===== src/rtl/password_lock_ctrl.sv =====
// -----------------------------------------------------------------------------
// password_lock_ctrl
//
// Password-lock controller placed between a PS/2 keyboard decoder and a
// seven-segment display driver. Characters are shifted into an entry
// register. The entry is compared against NUM_PASSWORDS stored slots. Failed
// tries consume attempts, and running out of attempts starts a timed lockout.
// New passwords can be stored only while unlocked. They go into a ring of
// slots that overwrites the oldest one.
//
// Ports
//   clock            system clock, all logic on the rising edge
//   reset            synchronous, active-high reset
//   keyCode          last character from the keyboard decoder
//   addLetter        pulse: shift keyCode into the top character of entry
//   clearEntry       pulse: reset entry to all DEFAULT_CHAR
//   tryPassword      pulse: compare entry against every stored slot
//   addPassword      pulse: store entry into the next slot (unlocked only)
//   lockNow          pulse: leave the unlocked state
//   entry            current entry, to the display
//   isValidPassword  high while unlocked
//   locked           high while in lockout
//   attemptsLeft     remaining tries before lockout
//   attemptLeds      thermometer decode of attemptsLeft, LSB-filled
// -----------------------------------------------------------------------------
module password_lock_ctrl #(
  parameter int unsigned           NUM_PASSWORDS  = 2,
  parameter int unsigned           PASS_LEN       = 6,
  parameter int unsigned           CHAR_W         = 8,
  parameter logic [CHAR_W-1:0]     DEFAULT_CHAR   = 8'h45,
  parameter int unsigned           MAX_ATTEMPTS   = 3,
  parameter int unsigned           LOCKOUT_CYCLES = 50000000
) (
  input  logic                                  clock,
  input  logic                                  reset,
  input  logic [CHAR_W-1:0]                     keyCode,
  input  logic                                  addLetter,
  input  logic                                  clearEntry,
  input  logic                                  tryPassword,
  input  logic                                  addPassword,
  input  logic                                  lockNow,
  output logic [PASS_LEN*CHAR_W-1:0]            entry,
  output logic                                  isValidPassword,
  output logic                                  locked,
  output logic [$clog2(MAX_ATTEMPTS+1)-1:0]     attemptsLeft,
  output logic [MAX_ATTEMPTS-1:0]               attemptLeds
);

  localparam int unsigned ENTRY_W = PASS_LEN * CHAR_W;
  localparam int unsigned ATT_W   = $clog2(MAX_ATTEMPTS + 1);
  localparam int unsigned CNT_W   = $clog2(LOCKOUT_CYCLES + 1);
  localparam int unsigned PTR_W   = (NUM_PASSWORDS > 1) ? $clog2(NUM_PASSWORDS) : 1;

  localparam logic [ENTRY_W-1:0] DEFAULT_ENTRY = {PASS_LEN{DEFAULT_CHAR}};
  localparam logic [ATT_W-1:0]   MAX_ATT       = ATT_W'(MAX_ATTEMPTS);
  localparam logic [CNT_W-1:0]   LOCK_LOAD     = CNT_W'(LOCKOUT_CYCLES);
  localparam logic [PTR_W-1:0]   LAST_SLOT     = PTR_W'(NUM_PASSWORDS - 1);

  typedef enum logic [1:0] {
    IDLE,
    UNLOCKED,
    LOCKOUT
  } state_t;

  state_t               state;
  logic [ENTRY_W-1:0]   slots [NUM_PASSWORDS];
  logic [PTR_W-1:0]     ptr;
  logic [CNT_W-1:0]     lock_cnt;

  logic                 match;
  logic [ENTRY_W+CHAR_W-1:0] shift_src;
  logic [ENTRY_W-1:0]   entry_shifted;

  // Parallel compare of the current (pre-update) entry against every slot.
  always_comb begin
    match = 1'b0;
    for (int unsigned i = 0; i < NUM_PASSWORDS; i++) begin
      if (slots[i] == entry) begin
        match = 1'b1;
      end
    end
  end

  // The new character lands in the most-significant slot. Building the
  // shift from a widened vector keeps the slice legal even when PASS_LEN==1.
  always_comb begin
    shift_src     = {keyCode, entry};
    entry_shifted = shift_src[ENTRY_W+CHAR_W-1:CHAR_W];
  end

  // Thermometer decode of the registered attempt count.
  always_comb begin
    attemptLeds = '0;
    for (int unsigned i = 0; i < MAX_ATTEMPTS; i++) begin
      attemptLeds[i] = (32'(attemptsLeft) > i);
    end
  end

  always_ff @(posedge clock) begin
    if (reset) begin
      state           <= IDLE;
      entry           <= DEFAULT_ENTRY;
      for (int unsigned i = 0; i < NUM_PASSWORDS; i++) begin
        slots[i] <= DEFAULT_ENTRY;
      end
      ptr             <= '0;
      attemptsLeft    <= MAX_ATT;
      isValidPassword <= 1'b0;
      locked          <= 1'b0;
      lock_cnt        <= '0;
    end else begin
      case (state)
        IDLE: begin
          // The highest-priority pulse owns the cycle. A lockNow or
          // addPassword here is a no-op that still drops lower pulses.
          if (lockNow) begin
            // ignored while locked
          end else if (tryPassword) begin
            if (match) begin
              state           <= UNLOCKED;
              isValidPassword <= 1'b1;
              attemptsLeft    <= MAX_ATT;
            end else if (attemptsLeft > ATT_W'(1)) begin
              attemptsLeft <= attemptsLeft - 1'b1;
            end else begin
              state        <= LOCKOUT;
              attemptsLeft <= '0;
              locked       <= 1'b1;
              lock_cnt     <= LOCK_LOAD;
            end
          end else if (addPassword) begin
            // storing requires the unlocked state
          end else if (clearEntry) begin
            entry <= DEFAULT_ENTRY;
          end else if (addLetter) begin
            entry <= entry_shifted;
          end
        end

        UNLOCKED: begin
          if (lockNow) begin
            state           <= IDLE;
            isValidPassword <= 1'b0;
            entry           <= DEFAULT_ENTRY;
          end else if (tryPassword) begin
            // already unlocked
          end else if (addPassword) begin
            for (int unsigned i = 0; i < NUM_PASSWORDS; i++) begin
              if (ptr == PTR_W'(i)) begin
                slots[i] <= entry;
              end
            end
            ptr <= (ptr == LAST_SLOT) ? '0 : ptr + 1'b1;
          end else if (clearEntry) begin
            entry <= DEFAULT_ENTRY;
          end else if (addLetter) begin
            entry <= entry_shifted;
          end
        end

        LOCKOUT: begin
          // Exiting on the cycle the counter reads 1 makes the lockout
          // span exactly LOCKOUT_CYCLES cycles.
          if (lock_cnt == CNT_W'(1)) begin
            state        <= IDLE;
            locked       <= 1'b0;
            attemptsLeft <= MAX_ATT;
            lock_cnt     <= '0;
          end else begin
            lock_cnt <= lock_cnt - 1'b1;
          end
        end

        default: begin
          state <= IDLE;
        end
      endcase
    end
  end

endmodule


===== config.mk =====
export PLATFORM = asap7
export DESIGN_NAME = password_lock_ctrl
export DESIGN_NICKNAME = d
export VERILOG_FILES = /design/src/rtl/password_lock_ctrl.sv
export SDC_FILE = /design/constraint.sdc
export NUM_CORES = 1
export LEC_CHECK = 0
export ABC_AREA = 1
export BUFFER_PORTS_ARGS = -buffer_cell BUFx2_ASAP7_75t_R
export CAP_MARGIN = 30
export CELL_PAD_IN_SITES_DETAIL_PLACEMENT = 0
export CELL_PAD_IN_SITES_GLOBAL_PLACEMENT = 2
export CORE_MARGIN = 2
export CORE_UTILIZATION = 44
export CORNER = WC
export CTS_CLUSTER_DIAMETER = 20
export DETAILED_ROUTE_END_ITERATION = 16
export HOLD_SLACK_MARGIN = 5.0
export PLACE_DENSITY = 0.92
export SYNTH_ARGS = -nofsm -noshare
export SYNTH_HDL_FRONTEND = slang
export SYNTH_SLANG_ARGS = --single-unit

===== constraint.sdc =====
# times in ps, capacitances in fF
create_clock -name clock -period 980 [get_ports clock]
set_input_delay 0 -clock clock [delete_from_list [all_inputs] [get_ports clock]]
set_output_delay 0 -clock clock [all_outputs]
set_load 5 [all_outputs]

==> flow_summary.ini, run 1 <==
[drt]
wl_m3_mm = 1.41
remaining_drc_errors = 0
vias_per_cell = 6.81
routed_wl_mm = 3.08
vias = 9605
wl_per_cell_um = 2.18
ant_nets = 0
wl_m4_um = 253
drt-pass1-iter-count = 4
drt_iter0_drc = 184
wl_m2_mm = 1.37

[placement]
placed_area_um2 = 157
port_buffers = 69
hpwl_mm = 2.18
globalplace.congestion = 0.556

[hold_path]
hold_path_startpoint = tryPassword
worst_hold_path.num_cells = 7
hold_path_class = in2reg
min_to = isValidPassword

[global_route]
grt_first_pass_wirelength_mm = 4.74
grt_usage = 0.0735
first_global_vias = 8716
grt_max_degree = 67
grt.overflow.total = 0

[sta]
tightest_slew_ps = 287
fmax_ghz = 1.36
timing.hold.ws_ps = 13.6
fin_crit_sh = 0.750
drv_slew = 0
fin_crit_ps = 735
final-hold-violation-count = 0
fin_setup_tns_ps = 0
skew_ps = 8.76
rsz0062_at_grt = no
max-slew-margin-rel = 0.103
finalSetupViolations = 0

[critical_path]
arrival_ps = 856
worstReg2RegStart = state[0]
worstSetupStartpointType = register
reg2reg_slack_ps = 245
worst_path_max_delay_cell = AND3x1
r2r_end = slots[0][47]
crit_family = buffers and inverters
critical_path_buf_inv_count = 4
critPathMaxFanout = 66
critical_path.cell_chain = INVx1, AND3x1, AND3x1, INVx1, OA21x2, INVx4, BUFx3, NOR2x1, AO21x1
cp-startpoint = state[0]
worstSetupEndpointType = register
critical_path.max_stage_delay_ps = 126
crit_type = reg2reg
rr_worst_depth = 9
required_ps = 1101

[floorplanning]
io_pins = 70
die_x_um = 22.7
core-area_um2 = 341
row_count = 68
die-area_um2 = 514
die_h_um = 22.7
start_util = 0.450

[finish]
diodes = 0
nets = 1277
drive_above_1_share = 0.276
final_area_um2 = 166
fill_cells = 1741
synthToLayoutAreaGrowth_pct = 8.19

[power]
peakVddDrop_uv = 1010
power_leakage_nw = 2090
powerDensity_nw_per_um2 = 2500

[clock_network]
cts_buffers = 17
htreeDepth = 4
root_buffer = BUFx4
clock_latency_ps = 130
cts_tree = built
clockBufferDepth = 2
clk_pin_slew_ps = 27
cts.repair.resized = 0
cts_hold_buf = 42
cts_sinks = 177
cts_setup_buffers = 0

[synthesis]
ys_ff_latch = 177
synth_top_cells_by_area = DFFHQNx1, NOR2x1, AO21x1
syn-mean-instance-area_um2 = 0.129
ys_seq_area_frac = 0.336
synth.most_common_cell = NOR2x1
synthCells = 1188
yosys_warnings = 1
synth_top_area_cell = DFFHQNx1
syn_area_um2 = 154
ys_async_sr_fraction = 0
mappedNetlistNets = 1203
synth_flop_cell = DFFHQNx1
ys_types = 29
synth_top_area_share = 0.336
synth_commonest_cells = NOR2x1, DFFHQNx1, AO21x1, NAND2x1, INVx1

[run]
drv_cap = 0

[run_status]
status = complete, no violations
==> cell families after synthesis <==
group,synth area share
AND/OR/NAND/NOR,0.235
AO/OA/AOI/OAI,0.184
flip-flops,0.336
buffers and inverters,0.0681
XOR/XNOR,0.177
==> layout by cell type, fill, tap and decap left out, types with 36 or more instances in the layout <==
master | Yosys | routed
AND3x1 | 38 | 38
AO21x1 | 161 | 161
BUFx2 | 37 | 120
DFFHQNx1 | 177 | 177
INVx1 | 95 | 93
NAND2x1 | 122 | 122
NOR2x1 | 181 | 181
OA21x2 | 55 | 55
XNOR2x1 | 36 | 36
XNOR2x2 | 61 | 61
XOR2x2 | 43 | 43
==> where the power goes <==
part           internal (W)  leakage, nW  switching (W)
logic             0.0000357         1480      0.0000432
clock network     0.0000830          115      0.0000697
registers          0.000174          490     0.00000764
total              0.000293         2090       0.000120
==> metal layers <==
metal,track usage,vias up,part of all wire
M1,-,3832,-
M2,0.184,5291,0.44
M3,0.137,426,0.46
M4,0.0212,54,0.082
M5,0.0151,2,0.016
M6,0,0,0.00065
M7,0,-,0
==> worst register-to-register path: stages, from the launching register on <==
cell and delay [ps]:
DFFHQNx1 103, INVx1 39, AND3x1 56, AND3x1 126, INVx1 40, OA21x2 48, INVx4 79, BUFx3 160
NOR2x1 39, AO21x1 37
==> flip-flops by register name, summed over array words and instances (netlist names) <==
signal           count
slots               96
entry               48
lock_cnt            26
attemptsLeft         2
state                2
isValidPassword      1
locked               1
ptr                  1
==> cell type report <==
| cell class | count | area, um^2 | area share |
|---|---|---|---|
| Timing Repair Buffer | 122 | 8.98 | 0.0541 |
| Inverter | 98 | 4.40 | 0.0265 |
| Clock buffer | 22 | 4.62 | 0.0278 |
| Tap cell | 136 | 3.97 | 0.0239 |
| Sequential cell | 177 | 51.6 | 0.311 |
| Clock inverter | 10 | 1.05 | 0.00632 |
| Multi-Input combinational cell | 846 | 91.5 | 0.551 |
==> through the flow <==
stage          utilization  power (W)  std cells  setup WS [ps]
6_report             0.487   0.000415       1411            245
2_1_floorplan            -   0.000257       1188            517
5_1_grt              0.487   0.000427       1411            220
3_3_place_gp         0.461   0.000266       1337            293
4_1_cts              0.487   0.000417       1411            272
3_5_place_dp         0.461   0.000267       1337            281
==> worst max-delay path by stage <==
stage / to / slack (ps) / cells after the start
5_1_grt: slots[0][47] / 220 / 9
2_1_floorplan: lock_cnt[18] / 517 / 11
6_report: slots[0][47] / 245 / 9
3_5_place_dp: slots[0][47] / 281 / 9
3_3_place_gp: slots[0][45] / 293 / 9
4_1_cts: slots[0][47] / 272 / 9
No activity file was read; power rests on OpenSTA's default activity.
==> inputs of run 2 (changes only) <==
- ABC_AREA: 1 -> 0
- CORE_UTILIZATION: 44 -> 38
- PLACE_DENSITY: 0.92 -> 0.83
- clock period: 980 -> 611 ps (I/O delays scaled with it)
==> run 2 against run 1 <==
Against the previous run: count of clock-buffer cells in the layout down 3; final cell count down 25%; global-route usage fell by 1.1 points; total power rose by 43%; register-to-register slack got worse by 200 ps.
==> flow_summary.ini, run 2 <==
[placement]
hpwl_mm = 1.85
port_buffers = 69
placed_area_um2 = 128
globalplace.congestion = 0.597

[global_route]
grt_first_pass_wirelength_mm = 3.99
grt_max_degree = 66
grt.overflow.total = 0
first_global_vias = 6820
grt_usage = 0.0627

[clock_network]
htreeDepth = 4
clock_latency_ps = 131
root_buffer = BUFx4
clockBufferDepth = 2
clk_pin_slew_ps = 30
cts_sinks = 177
cts_tree = built
cts_buffers = 17

[floorplanning]
die_h_um = 22.5
start_util = 0.389
core-area_um2 = 333
io_pins = 70
row_count = 67
die_x_um = 22.5
die-area_um2 = 505

[sta]
tightest_slew_ps = 217
max-slew-margin-rel = 0.321
finalSetupViolations = 0
fin_setup_tns_ps = 0
fin_crit_ps = 567
final-hold-violation-count = 0
timing.hold.ws_ps = 13.9
drv_slew = 0
fmax_ghz = 1.76
fin_crit_sh = 0.928
rsz0062_at_grt = no
skew_ps = 10.1

[synthesis]
synth_top_area_cell = DFFHQNx1
ys_async_sr_fraction = 0
synth_commonest_cells = DFFHQNx1, BUFx2, INVx1, XNOR2x2, OAI22x1
syn-mean-instance-area_um2 = 0.146
mappedNetlistNets = 903
synthCells = 888
synth_flop_cell = DFFHQNx1
synth_top_area_share = 0.398
ys_seq_area_frac = 0.398
synth.most_common_cell = DFFHQNx1
synth_top_cells_by_area = DFFHQNx1, XNOR2x2, OAI22x1
ys_ff_latch = 177
yosys_warnings = 1
ys_types = 39
syn_area_um2 = 130

[finish]
final_area_um2 = 138
layout_commonest_cell = DFFHQNx1
top_regs = slots: 96 flops, entry: 48 flops, lock_cnt: 26 flops
largest_reg_flops = 96
nets = 931
fill_cells = 1585
layout_common_cells = DFFHQNx1, BUFx2, INVx1
synthToLayoutAreaGrowth_pct = 6.40
drive_above_1_share = 0.369
diodes = 0
regMostFlops = slots

[drt]
drt_iter0_drc = 132
vias_per_cell = 7.25
drt-pass1-iter-count = 4
remaining_drc_errors = 0
wl_per_cell_um = 2.47
ant_nets = 0
routed_wl_mm = 2.63
vias = 7703

[critical_path]
critPathMaxFanout = 10
worstSetupStartpointType = register
required_ps = 718
rr_worst_depth = 8
crit_type = reg2reg
reg2reg_slack_ps = 44
arrival_ps = 674
worstSetupEndpointType = register

[power]
powerDensity_nw_per_um2 = 4290
power_leakage_nw = 1870
p_int_w = 0.000431
p_switching_w = 0.000160
peakVddDrop_uv = 2120
combPwrFrac = 0.128
pwr-share-clk = 0.394
p_seq_frac = 0.478
p_sw_frac = 0.269

[run_status]
status = complete, no violations

[run]
drv_cap = 0

[hold_path]
hold_path_class = in2reg
worst_hold_path.num_cells = 6
[run 2: cell count changes in the layout (fill, tap and decap cells not counted), sizes merged, moves of 38 or more]
cell	previous run	this run
NOR2	187	7
AO21	161	30
NAND2	125	59
XOR2	67	2
OAI22	0	61
OA21	55	11
AND4	2	41
OA211	6	44
[run 2: cell type report]
class | count | area [um^2] | area share
Clock buffer | 19 | 4.01 | 0.0291
Clock inverter | 13 | 2.64 | 0.0191
Inverter | 77 | 3.37 | 0.0244
Multi-Input combinational cell | 495 | 61.3 | 0.444
Sequential cell | 177 | 51.6 | 0.374
Tap cell | 134 | 3.91 | 0.0283
Timing Repair Buffer | 148 | 11.1 | 0.0807
[run 2: cells by family after synthesis]
family | synth area share
XOR/XNOR | 0.128
buffers and inverters | 0.129
flip-flops | 0.398
AND/OR/NAND/NOR | 0.130
AO/OA/AOI/OAI | 0.214
[run 2: through the flow]
step / power, W / util / std cells / setup slack, ps
after floorplan: 0.000359 / - / 888 / 107
after global placement: 0.000365 / 0.384 / 987 / 52.3
after detailed placement: 0.000365 / 0.384 / 987 / 53.6
after CTS: 0.000595 / 0.414 / 1063 / 48.1
after global routing: 0.000607 / 0.414 / 1063 / 27.7
final: 0.000592 / 0.414 / 1063 / 43.9
[run 2: final timing paths]
check / to / start
setup / recovery: lock_cnt[2] / entry[11]
hold reg to reg: slots[0][72] / slots[0][72]
hold / removal: lock_cnt[10] / reset
setup reg to reg: lock_cnt[2] / entry[11]
[run 2: per-layer routing]
| metal | track usage | vias up | wire, um |
|---|---|---|---|
| M7 | 0 | - | 0 |
| M6 | 0 | 0 | 0 |
| M5 | 0.0157 | 0 | 54 |
| M4 | 0.0207 | 51 | 204 |
| M3 | 0.120 | 330 | 1250 |
| M2 | 0.149 | 4349 | 1110 |
| M1 | - | 2973 | - |
[run 2: power groups by stage]
| stage | combinational [W] | sequential (W) | clock (W) |
|---|---|---|---|
| 2_1_floorplan | 0.0000702 | 0.000289 | 0 |
| 3_3_place_gp | 0.0000724 | 0.000293 | 0 |
| 3_5_place_dp | 0.0000725 | 0.000293 | 0 |
| 4_1_cts | 0.0000761 | 0.000283 | 0.000236 |
| 5_1_grt | 0.0000795 | 0.000283 | 0.000245 |
| 6_report | 0.0000757 | 0.000283 | 0.000233 |
[run 2: worst max-delay path, stage by stage (launching register included)]
cell and delay [ps]:
DFFHQNx1 127, XNOR2x1 55, AND4x1 53, AND5x1 60
AND4x2 67, OA31x2 55, BUFx2 55, AO21x1 41
AND2x4 28
[run 2: what timing repair did]
item | 4_1_cts | 5_1_grt
hold buffers | 44 | 0
endpoints found under the hold margin | 28 | 0
setup buffers | 0 | 0
gates resized for setup | 0 | 0
endpoints found under the setup margin | 0 | 0
==> inputs of run 3 (changes only) <==
- PLACE_DENSITY: 0.83 -> 0.79
==> run 3 against run 2 <==
Against the previous run: total power rose by 2.9%; via count up 3.7%; final cell count rose by 2.7%; critical path type unchanged; largest power group unchanged.
==> flow_summary.ini, run 3 (synthesized netlist as in run 2, its figures left out) <==
[run_status]
status = complete, no violations

[hold_path]
min_to = entry[46]
hold_path_class = in2reg
worst_hold_path.num_cells = 7
hold_path_startpoint = keyCode[6]

[sta]
max-slew-margin-rel = 0.350
skew_ps = 11.5
final-hold-violation-count = 0
fin_setup_tns_ps = 0
fin_crit_ps = 568
rsz0062_at_grt = no
drv_slew = 0
fin_ws_ps = 43.2
fin_crit_sh = 0.929
finalSetupViolations = 0
tightest_slew_ps = 208
fmax_ghz = 1.76

[power]
combPwrFrac = 0.129
power_leakage_nw = 1940
p_switching_w = 0.000156
pwr-share-clk = 0.408
peakVddDrop_uv = 1950
powerDensity_nw_per_um2 = 4350
totalPowerFinal_w = 0.000610
p_seq_frac = 0.463
p_sw_frac = 0.257
p_int_w = 0.000451

[global_route]
grt.overflow.total = 0
grt_max_degree = 51
grt_usage = 0.0654
first_global_vias = 7186
grt_first_pass_wirelength_mm = 4.15

[critical_path]
required_ps = 730
r2r_end = lock_cnt[19]
rr_worst_depth = 8
arrival_ps = 686
worstSetupStartpointType = register
critPathMaxFanout = 15
reg2reg_slack_ps = 43
crit_type = reg2reg
worstSetupEndpointType = register
worstReg2RegStart = entry[43]

[placement]
globalplace.congestion = 0.537
port_buffers = 69
hpwl_mm = 1.97
post-place-ws_ps = 55.5

[drt]
wl_m4_um = 192
ant_nets = 0
drt_iter0_drc = 174
remaining_drc_errors = 0
vias = 7986
vias_per_cell = 7.31
routed_wl_mm = 2.75
wl_m3_mm = 1.32
wl_per_cell_um = 2.52
drt-pass1-iter-count = 4
wl_m2_mm = 1.19

[clock_network]
cts.repair.resized = 0
cts_setup_buffers = 0
cts_tree = built
root_buffer = BUFx4
htreeDepth = 4
clock_latency_ps = 130
cts_buffers = 17
cts_sinks = 177
clockBufferDepth = 2
clk_pin_slew_ps = 30

[finish]
nets = 960
top_regs = slots: 96 flops, entry: 48 flops, lock_cnt: 26 flops
synthToLayoutAreaGrowth_pct = 8.14
layout_common_cells = DFFHQNx1, BUFx2, INVx1
regMostFlops = slots
layout_commonest_cell = DFFHQNx1
diodes = 0
drive_above_1_share = 0.388
largest_reg_flops = 96

[floorplanning]
die-area_um2 = 505
die_x_um = 22.5
start_util = 0.389
io_pins = 70
row_count = 67
core-area_um2 = 333
die_h_um = 22.5

[run]
drv_cap = 0
[run 3: changes by cell type in the layout (fill, tap and decap cells not counted), sizes merged]
cell     before  now
INV          84   83
CKINVDC       6    4
BUF         167  199
[run 3: cell type report]
| type | count | area [um^2] |
|---|---|---|
| clock buffers | 22 | 4.83 |
| flip-flops and latches | 177 | 51.6 |
| multi-input cells | 495 | 61.3 |
| inverters | 77 | 3.37 |
| well taps | 134 | 3.91 |
| fillers | 1600 | 193 |
| clock inverters | 10 | 1.81 |
| repair buffers | 177 | 13.4 |
[run 3: critical path, stage by stage, from the launching register on]
cell and delay [ps]:
DFFHQNx1 114, XNOR2x1 50, AND4x1 53, AND5x2 50
AND4x2 66, OA31x2 92, BUFx2 56, OAI21x1 15
OA211x2 55
[run 3: through the flow]
step / cells / utilization / cell area [um^2] / hold WS (ps)
floorplan: 888 / - / 130 / 38.7
global placement: 1016 / 0.391 / 130 / 38.7
detailed placement: 1016 / 0.391 / 130 / 38.0
CTS: 1091 / 0.421 / 140 / 6.01
global route: 1092 / 0.421 / 140 / 6.54
finish: 1092 / 0.421 / 140 / 11.7
[run 3: worst max path at each step]
stage / from / end / slack, ps / cells after the start
after floorplan: entry[33] / lock_cnt[2] / 107 / 8
after global routing: entry[3] / lock_cnt[19] / 31 / 8
after global placement: entry[19] / lock_cnt[19] / 57 / 8
after CTS: entry[3] / lock_cnt[19] / 49 / 8
after detailed placement: entry[3] / lock_cnt[19] / 55 / 8
final: entry[43] / lock_cnt[19] / 43 / 8
[run 3: power groups by stage]
stage | clock network [W] | registers [W] | logic (W)
2_1_floorplan | 0 | 0.000289 | 0.0000702
3_3_place_gp | 0 | 0.000292 | 0.0000757
3_5_place_dp | 0 | 0.000292 | 0.0000755
4_1_cts | 0.000250 | 0.000282 | 0.0000793
5_1_grt | 0.000259 | 0.000282 | 0.0000827
6_report | 0.000249 | 0.000282 | 0.0000788
[run 3: per-layer routing]
metal | up-vias | track usage | part of all wire
M7 | - | 0 | 0
M6 | 0 | 0 | 0
M5 | 0 | 0.0128 | 0.018
M4 | 51 | 0.0209 | 0.070
M3 | 314 | 0.126 | 0.48
M2 | 4592 | 0.157 | 0.43
M1 | 3029 | - | -
[run 3: what timing repair did]
item,4_1_cts,5_1_grt
setup endpoints to repair,0,0
endpoints found under the hold margin,38,1
hold buffers,43,1
